===== src/rtl/gate_array_pkg.sv =====
// Shared op encoding, packet state and base-op helpers for gate_array_pipe.
package gate_array_pkg;

    localparam logic [2:0] OP_AND  = 3'b000;
    localparam logic [2:0] OP_OR   = 3'b001;
    localparam logic [2:0] OP_XOR  = 3'b010;
    localparam logic [2:0] OP_NAND = 3'b011;
    localparam logic [2:0] OP_NOR  = 3'b100;
    localparam logic [2:0] OP_XNOR = 3'b101;
    localparam logic [2:0] OP_PASS = 3'b110;
    localparam logic [2:0] OP_NOT  = 3'b111;

    typedef enum logic {
        IDLE  = 1'b0,
        ACCUM = 1'b1
    } pkt_state_e;

    typedef enum logic [1:0] {
        BASE_AND = 2'd0,
        BASE_OR  = 2'd1,
        BASE_XOR = 2'd2
    } base_e;

    // Base fold operation underlying an op; PASS/NOT do not use the fold.
    function automatic base_e base_of(input logic [2:0] op);
        case (op)
            OP_AND, OP_NAND: return BASE_AND;
            OP_OR,  OP_NOR:  return BASE_OR;
            default:         return BASE_XOR;
        endcase
    endfunction

    // Ops whose final value is inverted once.
    function automatic logic inv_of(input logic [2:0] op);
        return (op == OP_NAND) || (op == OP_NOR) || (op == OP_XNOR) || (op == OP_NOT);
    endfunction

    // Ops that forward operand 0 instead of the folded value.
    function automatic logic pass_of(input logic [2:0] op);
        return (op == OP_PASS) || (op == OP_NOT);
    endfunction

endpackage


===== src/rtl/gate_reduce.sv =====
// Combinational NIN-operand bitwise reducer for one base op.
module gate_reduce
    import gate_array_pkg::*;
#(
    parameter int unsigned WIDTH = 8,
    parameter int unsigned NIN   = 4
) (
    input  logic [NIN*WIDTH-1:0] data,
    input  base_e                base,
    output logic [WIDTH-1:0]     result_c
);

    // Fold operands 1..NIN-1 onto operand 0.
    always_comb begin
        result_c = data[WIDTH-1:0];
        for (int unsigned k = 1; k < NIN; k++) begin
            case (base)
                BASE_AND: result_c = result_c & data[k*WIDTH +: WIDTH];
                BASE_OR:  result_c = result_c | data[k*WIDTH +: WIDTH];
                default:  result_c = result_c ^ data[k*WIDTH +: WIDTH];
            endcase
        end
    end

endmodule


===== src/rtl/gate_array_pipe.sv =====
// Bitwise gate array over NIN operands with per-beat and packet-accumulation modes.
module gate_array_pipe
    import gate_array_pkg::*;
#(
    parameter int unsigned WIDTH = 8,
    parameter int unsigned NIN   = 4
) (
    input  logic                 clk,
    input  logic                 rst_n,
    input  logic [NIN*WIDTH-1:0] in_data,
    input  logic [2:0]           op,
    input  logic                 acc_en,
    input  logic                 in_last,
    input  logic                 in_valid,
    output logic                 in_ready,
    output logic [WIDTH-1:0]     out_data,
    output logic                 out_valid,
    input  logic                 out_ready
);

    pkt_state_e       state_q, state_d;
    logic [2:0]       op_q, op_d;
    logic [WIDTH-1:0] acc_q, acc_d;
    logic [WIDTH-1:0] out_data_q, out_data_d;
    logic             out_valid_q, out_valid_d;

    logic [2:0]       eff_op_c;
    base_e            base_c;
    logic [WIDTH-1:0] red_c;
    logic [WIDTH-1:0] fold_c;
    logic [WIDTH-1:0] res_c;
    logic             xfer_c;
    logic             emit_c;

    // Mid-packet beats use the op latched on the first beat.
    assign eff_op_c = (state_q == ACCUM) ? op_q : op;
    assign base_c   = base_of(eff_op_c);
    assign in_ready = !out_valid_q || out_ready;
    assign xfer_c   = in_valid && in_ready;

    gate_reduce #(
        .WIDTH (WIDTH),
        .NIN   (NIN)
    ) u_reduce (
        .data     (in_data),
        .base     (base_c),
        .result_c (red_c)
    );

    // Merge this beat into the running fold and form the final result.
    always_comb begin
        fold_c = red_c;
        if (state_q == ACCUM) begin
            case (base_c)
                BASE_AND: fold_c = acc_q & red_c;
                BASE_OR:  fold_c = acc_q | red_c;
                default:  fold_c = acc_q ^ red_c;
            endcase
        end
        res_c = pass_of(eff_op_c) ? in_data[WIDTH-1:0] : fold_c;
        if (inv_of(eff_op_c)) begin
            res_c = ~res_c;
        end
    end

    // Next-state, accumulator and output register updates.
    always_comb begin
        state_d     = state_q;
        op_d        = op_q;
        acc_d       = acc_q;
        out_data_d  = out_data_q;
        out_valid_d = out_valid_q;
        emit_c      = 1'b0;

        if (out_valid_q && out_ready) begin
            out_valid_d = 1'b0;
        end

        case (state_q)
            IDLE: begin
                if (xfer_c) begin
                    if (acc_en && !in_last) begin
                        state_d = ACCUM;
                        op_d    = op;
                        acc_d   = fold_c;
                    end else begin
                        emit_c = 1'b1;
                    end
                end
            end
            ACCUM: begin
                if (xfer_c) begin
                    if (in_last) begin
                        state_d = IDLE;
                        emit_c  = 1'b1;
                    end else begin
                        acc_d = fold_c;
                    end
                end
            end
            default: state_d = IDLE;
        endcase

        if (emit_c) begin
            out_valid_d = 1'b1;
            out_data_d  = res_c;
        end
    end

    // State, accumulator and output registers.
    always_ff @(posedge clk or negedge rst_n) begin
        if (!rst_n) begin
            state_q     <= IDLE;
            op_q        <= 3'b000;
            acc_q       <= '0;
            out_data_q  <= '0;
            out_valid_q <= 1'b0;
        end else begin
            state_q     <= state_d;
            op_q        <= op_d;
            acc_q       <= acc_d;
            out_data_q  <= out_data_d;
            out_valid_q <= out_valid_d;
        end
    end

    assign out_data  = out_data_q;
    assign out_valid = out_valid_q;

endmodule


===== config.mk =====
export PLATFORM = ihp-sg13g2
export DESIGN_NAME = gate_array_pipe
export DESIGN_NICKNAME = d
export VERILOG_FILES = /design/src/rtl/gate_array_pkg.sv /design/src/rtl/gate_reduce.sv /design/src/rtl/gate_array_pipe.sv
export SDC_FILE = /design/constraint.sdc
export NUM_CORES = 1
export LEC_CHECK = 0
export ABC_AREA = 1
export BUFFER_PORTS_ARGS = -buffer_cell sg13g2_buf_4
export CORE_AREA = 22 22 158 121
export DETAILED_ROUTE_END_ITERATION = 10
export DIE_AREA = 0 0 180 143
export GPL_ROUTABILITY_DRIVEN = 0
export SLEW_MARGIN = 40
export SYNTH_ARGS = -nofsm -noshare
export SYNTH_HDL_FRONTEND = slang
export SYNTH_SLANG_ARGS = --single-unit

===== constraint.sdc =====
create_clock -name clk -period 2.1 [get_ports clk]
set_input_delay 0.315 -clock clk [delete_from_list [all_inputs] [get_ports clk]]
set_output_delay 0.315 -clock clk [all_outputs]
set_load 0.005 [all_outputs]

After elaboration in Yosys (flattened, before gate mapping):

Index checks and enable logic that the tools add are counted.

* input bits: 41
* memories: 0
* register bits after elaboration: 21
* bits in read-only memories: 0
* bits in latches: 0
* output and inout bits: 10
* memory bits (writable): 0

* magnitude comparators: 0
* multiplexer cells: 26
* divide/modulo/power cells: 0
* bitwise logic cells: 14
* shift operators: 0
* reductions and logical operators: 17
* equal/unequal tests: 11
* $add $sub $neg: 0
* multiply operators: 0

Operators by type and width (number)
* $pmux 8 s2: 5
* $mux 8: 7
* $and 8x8->8: 4
* $or 8x8->8: 4
* $xor 8x8->8: 4
* $eq 3x3->1 const B: 4
* $mux 1: 10
* $not 8->8: 1
* $ne 2x2->1 const B: 3
* $logic_or 1x1->1: 5
* $pmux 1 s2: 2
* $pmux 2 s2: 1
* $reduce_and 4->1: 1
* $reduce_or 2->1: 2
* $eq 3x1->1 const B: 1
* $eq 3x2->1 const B: 1
* $logic_and 1x1->1: 3
* $logic_not 3->1: 1
* $mux 3: 1
* $reduce_and 3->1: 1
* $eq 2x1->1 const B: 1
* $logic_not 1->1: 2
* $logic_not 2->1: 1
* $ne 2x1->1 const B: 1
* 2 further kinds: 2

Logic depth before layout (Yosys ltp):

* word-level depth: 16
* mapped depth: 22

By module:

Synthesis repeated with hierarchy kept, for this count alone.

* cells, all modules: 368
* area, all modules: 4015.3 um^2

Modules (own cells, without submodules)
* gate_array_pipe: times used 1, area each 2681.7 um^2, cells each 215, sequential area each 1028.8 um^2
* gate_reduce: times used 1, area each 1333.6 um^2, cells each 153, sequential area each 0.0 um^2

Least setup slack after synthesis:

Ideal clock, no wire load.

* path type: input port to flip-flop
* start point: in op[0]
* end point: reg out_data_q[4] (netlist: out_data[4])
* setup slack: 0.506 ns
* library setup time: 0.117 ns
* data arrival time: 1.477 ns
* stages on the path: 21
* required time: 1.983 ns
* cells stage by stage: inv_1 -> nor2_1 -> nor2_2 -> nand2_1 -> nand3_1 -> buf_4 -> buf_8 -> nand2_2 -> nand2_2 -> nand3_1 -> nand2_1 -> nand2_1 -> nand2_2 -> nand3_1 -> nand2_1 -> nand3_1 -> nand3_1 -> nand2_1 -> nand2_1 -> nand3_1 -> nand2_1

* cells in the longest elaborated chain, start to end: 16
* elaborated cells between the ends (all ways): 34

Ends and longest elaborated chain
* start: declaration: line gate_array_pipe.sv:11 `input logic [2:0] op,`
* $mux 3 *: line gate_array_pipe.sv:36 `assign eff_op_c = (state_q == ACCUM) ? op_q : op;`
* $eq 3x3->1 (tied with other cells): line gate_array_pkg.sv:26, gate_array_pkg.sv:35
* $reduce_or 2->1: line gate_array_pkg.sv:26 `case (op)`
* $pmux 2 s2: line gate_array_pkg.sv:26
* $eq 2x1->1 or $logic_not 2->1 (tied branches): line gate_reduce.sv:17, gate_array_pipe.sv:54
* $pmux 8 s2: line gate_reduce.sv:17 `case (base)`
* $xor 8x8->8 (tied with other cells): line gate_reduce.sv:20 `default: result_c = result_c ^ data[k*WIDTH +: WIDTH];`
* $pmux 8 s2: line gate_reduce.sv:17
* $xor 8x8->8 (tied with other cells): line gate_reduce.sv:20
* $pmux 8 s2: line gate_reduce.sv:17
* $xor 8x8->8 (tied with other cells): line gate_array_pipe.sv:57 `default: fold_c = acc_q ^ red_c;`
* $pmux 8 s2: line gate_array_pipe.sv:54 `case (base_c)`
* $mux 8: line gate_array_pipe.sv:53 `if (state_q == ACCUM) begin`
* $mux 8: line gate_array_pipe.sv:60 `res_c = pass_of(eff_op_c) ? in_data[WIDTH-1:0] : fold_c;`
* $not 8->8: line gate_array_pipe.sv:62 `res_c = ~res_c;`
* $mux 8 *: line gate_array_pipe.sv:61 `if (inv_of(eff_op_c)) begin`
* end signal: assignment: line gate_array_pipe.sv:122 `out_data_q <= out_data_d;`
* end: declaration: line gate_array_pipe.sv:24 `logic [WIDTH-1:0] out_data_q, out_data_d;`

Every way passes the cells marked *; elsewhere a longest branch is shown, timed or not.
A chain may end at the register's enable or synchronous reset.

Worst setup path after layout:

* start point: reg state_q
* end point: reg out_data_q[2] (netlist: out_data[2])

* cells in the longest elaborated chain, start to end: 16
* elaborated cells between the ends (all ways): 36

Ends and longest elaborated chain
* start: declaration: line gate_array_pipe.sv:21 `pkt_state_e state_q, state_d;`
* start signal: assignment: line gate_array_pipe.sv:119 `state_q <= state_d;`
* $mux 3: line gate_array_pipe.sv:36
* $eq 3x3->1 (tied with other cells): line gate_array_pkg.sv:26, gate_array_pkg.sv:35
* $reduce_or 2->1: line gate_array_pkg.sv:26
* $pmux 2 s2: line gate_array_pkg.sv:26
* $eq 2x1->1 or $logic_not 2->1 (tied branches): line gate_reduce.sv:17, gate_array_pipe.sv:54
* $pmux 8 s2: line gate_reduce.sv:17
* $xor 8x8->8 (tied with other cells): line gate_reduce.sv:20
* $pmux 8 s2: line gate_reduce.sv:17
* $xor 8x8->8 (tied with other cells): line gate_reduce.sv:20
* $pmux 8 s2: line gate_reduce.sv:17
* $xor 8x8->8 (tied with other cells): line gate_array_pipe.sv:57
* $pmux 8 s2: line gate_array_pipe.sv:54
* $mux 8: line gate_array_pipe.sv:53
* $mux 8: line gate_array_pipe.sv:60
* $not 8->8: line gate_array_pipe.sv:62
* $mux 8: line gate_array_pipe.sv:61

Parallel ways exist; a longest one is shown, timed or not.

==> summary.txt <==
Global route
  • Initial antenna violation count: 0
  • Vias in the first global route: 2378
  • Largest net degree at the start of global routing: 9
  • GR Util All Layers: 4.62%
  • First-pass GRT wire length: 14100 um
  • Grt total ovfl: 0

Timing
  • Max-slew violation count: 0
  • TNS Setup: 0 ns
  • Max-fanout violation count: 0
  • Final hold violation count: 0
  • Max frequency: 0.544 GHz
  • Worst-Margin Slew: 0.384 ns
  • RSZ-0062 raised after global routing: false
  • Final Cycle Share: 87.6%
  • Clk_skew: 0.00763 ns
  • Final worst-path setup slack: 0.261 ns
  • Setup Viol. Count Final: 0
  • Final min period: 1.84 ns
  • Slew headroom: 84.7%

Pwr
  • Register share of total power: 43.7%
  • Switch share: 35.2%
  • Pleak: 563 nW
  • Clk pwr share: 9.8%
  • Combinational power share: 46.5%
  • Peak supply drop: 6390 uV
  • P_sw: 0.000682 W
  • Power Density: 417 nW/um^2
  • Pint: 0.00125 W

Place
  • IO Port Bufs: 50
  • DP Cell Count: 396
  • Placed Area: 4550 um^2
  • Post-detail-place hpwl: 7360 um
  • Pre-CTS setup slack: 0.130 ns

Finish
  • Diode count: 0
  • P&R area growth vs syn: 21.8%
  • Number of fill cells in the layout: 919
  • Nets: 444
  • Final instance area: 4640 um^2
  • Finished Core Util: 34.8%
  • Share of post-route cells with drive strength above 1: 21.8%
  • Layout Cells excl Fill: 404

Floorplanning
  • Well Taps: 0
  • Die Wd: 180 um
  • Num rows: 26
  • Core area: 13400 um^2
  • Initial Util: 28.6%
  • Die Y: 143 um
  • Die footprint: 25700 um^2
  • I/O pin cnt: 51

Synth
  • Cells after Synth: 333
  • Post-Syn Area: 3810 um^2
  • Sequential fraction of the synthesis area: 27.0%
  • Largest cells by area after synthesis: dfrbpq_1, nand2_1, nand3_1
  • Yosys top cell area share: 27.0%
  • Library cells used by synthesis: 20
  • Mapped Nets: 374
  • Area leader, netlist: dfrbpq_1
  • Synth warnings: 1
  • Mapped Avg Cell Area: 11.4 um^2
  • Synth Register Bits: 21

Clock network
  • Reg clk slew, reported paths: 0.04 ns
  • Post-CTS Resized: 0
  • H-tree depth: 2
  • Post-CTS Setup Bufs: 0
  • CTS tree: done
  • Num CTS Buffers: 5
  • Clock latency on the worst-skew pair: 0.19 ns
  • Root buffer cell: buf_4
  • Clk sinks: 21
  • # hold bufs at CTS: 0
  • Max clock buf depth: 2

Flow run
  • MaxCap Viol Count: 0

Detailed routing
  • Wirelength per Cell: 21.0 um
  • Post-route ant nets: 0
  • Initial DRC count: 84
  • Routed Metal3 length: 3950 um
  • Drt via density: 5.54
  • Via count: 2240
  • DR pass1 iterations: 4
  • Total wire length: 8490 um
  • Metal2 wire length: 4440 um
  • DR DRC count: 0
  • Routed Metal4 length: 91 um

Worst setup path
  • Critical Path RT: 2.18 ns
  • Critical path buffer and inverter count: 3
  • Crit-path max FO: 8
  • Crit-path cells: inv_4, nand2_2, nand2_2, nand2_1, nand3_1, buf_2, buf_1, nand2_1, nand3_1, nand3_1, nand2_1, nand2_2, nand2_2, nand3_1, nand2_1, nand3_1, nand3_1, nand2_1, nand2_1, nand3_1, nand2_1
  • Critical path startpoint category: flip-flop
  • Crit path DAT: 1.92 ns
  • Critical Path Sink Type: flip-flop
  • Critical Path Slowest Stage Cell: dfrbpq_2
  • Cell family with most CP delay: simple AND/OR/NAND/NOR gates
  • Worst Path Class, Setup: reg2reg
  • CP max stage delay: 0.25 ns

Hold path
  • Worst hold path type: reg2reg

Status
  • Status: finished, final reports clean
## state kept, by name, summed over array words and instances, names as in the netlist
| name | count |
|---|---|
| state_q | 1 |
| op_q | 3 |
| acc_q | 8 |
| out_valid | 1 |
| out_data | 8 |
## worst paths after layout
kind / from / to / slack (ns) / cells after the start
max in group asynchronous: rst_n / op_q[1] / 1.47 / 2
min in group asynchronous: rst_n / acc_q[4] / 0.33 / 1
max reg2reg: state_q / out_data[2] / 0.26 / 21
min: out_data[3] / out_data[3] / 0.30 / 2
min reg2reg: out_data[3] / out_data[3] / 0.30 / 2
max: state_q / out_data[2] / 0.26 / 21
## power groups by stage
stage                     registers [W]  clock network (W)  logic, W
after detailed placement       0.000853                  0  0.000905
after CTS                      0.000847           0.000194  0.000910
final                          0.000846           0.000189  0.000900
after global routing           0.000859           0.000212   0.00103
after global placement         0.000850                  0  0.000885
after floorplan                0.000832                  0  0.000645
## synth_stat cells (all sizes together)
cell type,instances
nand4,17
nor2,12
o21ai,12
a21oi,27
xnor2,7
a21o,8
mux2,1
inv,23
buf,9
nand3,57
nand2,137
dfrbpq,21
nand2b,1
or2,1
## area by class of cell
type,instances,area (um^2),area share (%)
clock buffer,5,72.6,1.56
clock inverter,3,16.3,0.352
inverter,23,142,3.05
multi-input combinational,280,2470,53.2
sequential,21,1030,22.2
timing repair buffer,72,913,19.7
## stage by stage
step | power, W | hold WS, ns
2_1_floorplan | 0.00148 | 0.278
3_3_place_gp | 0.00174 | 0.289
3_5_place_dp | 0.00176 | 0.291
4_1_cts | 0.00195 | 0.304
5_1_grt | 0.00210 | 0.315
6_report | 0.00193 | 0.300
## kinds of logic after synthesis
| family | count (synthesis) | synth area share [%] |
|---|---|---|
| compound gates | 47 | 11.9 |
| xor+xnor | 7 | 2.67 |
| buf+inv | 32 | 8.28 |
| flops | 21 | 27.0 |
| mux | 1 | 0.476 |
| simple gates | 225 | 49.6 |
## worst min-delay path: cells and delay by family (launching register included)
family        cells  cell delay (ns)
simple gates      2             0.08
flops             1             0.18
## metal layers
| layer | GRT usage [%] | vias up | part of all wire (%) |
|---|---|---|---|
| Metal5 | 0 | - | 0 |
| Metal4 | 0 | 0 | 1.1 |
| Metal3 | 7.82 | 31 | 47 |
| Metal2 | 11.1 | 927 | 52 |
| Metal1 | - | 1282 | - |
## placed cells by master, fill, tap and decap left out
cell | synthesis | layout
dfrbpq_2 | 0 | 1
nor2_1 | 10 | 10
nand2b_1 | 1 | 1
buf_8 | 3 | 1
nand4_1 | 17 | 17
mux2_1 | 1 | 1
buf_4 | 3 | 56
or2_1 | 1 | 1
nand3_1 | 57 | 57
o21ai_1 | 12 | 12
buf_2 | 0 | 2
a21oi_1 | 27 | 27
inv_1 | 20 | 23
a21o_1 | 8 | 8
nand2_2 | 23 | 23
dfrbpq_1 | 21 | 20
buf_1 | 2 | 18
xnor2_1 | 7 | 7
nand2_1 | 114 | 114
nor2_2 | 2 | 2
inv_4 | 3 | 3
(Power assumes the default switching activity.)
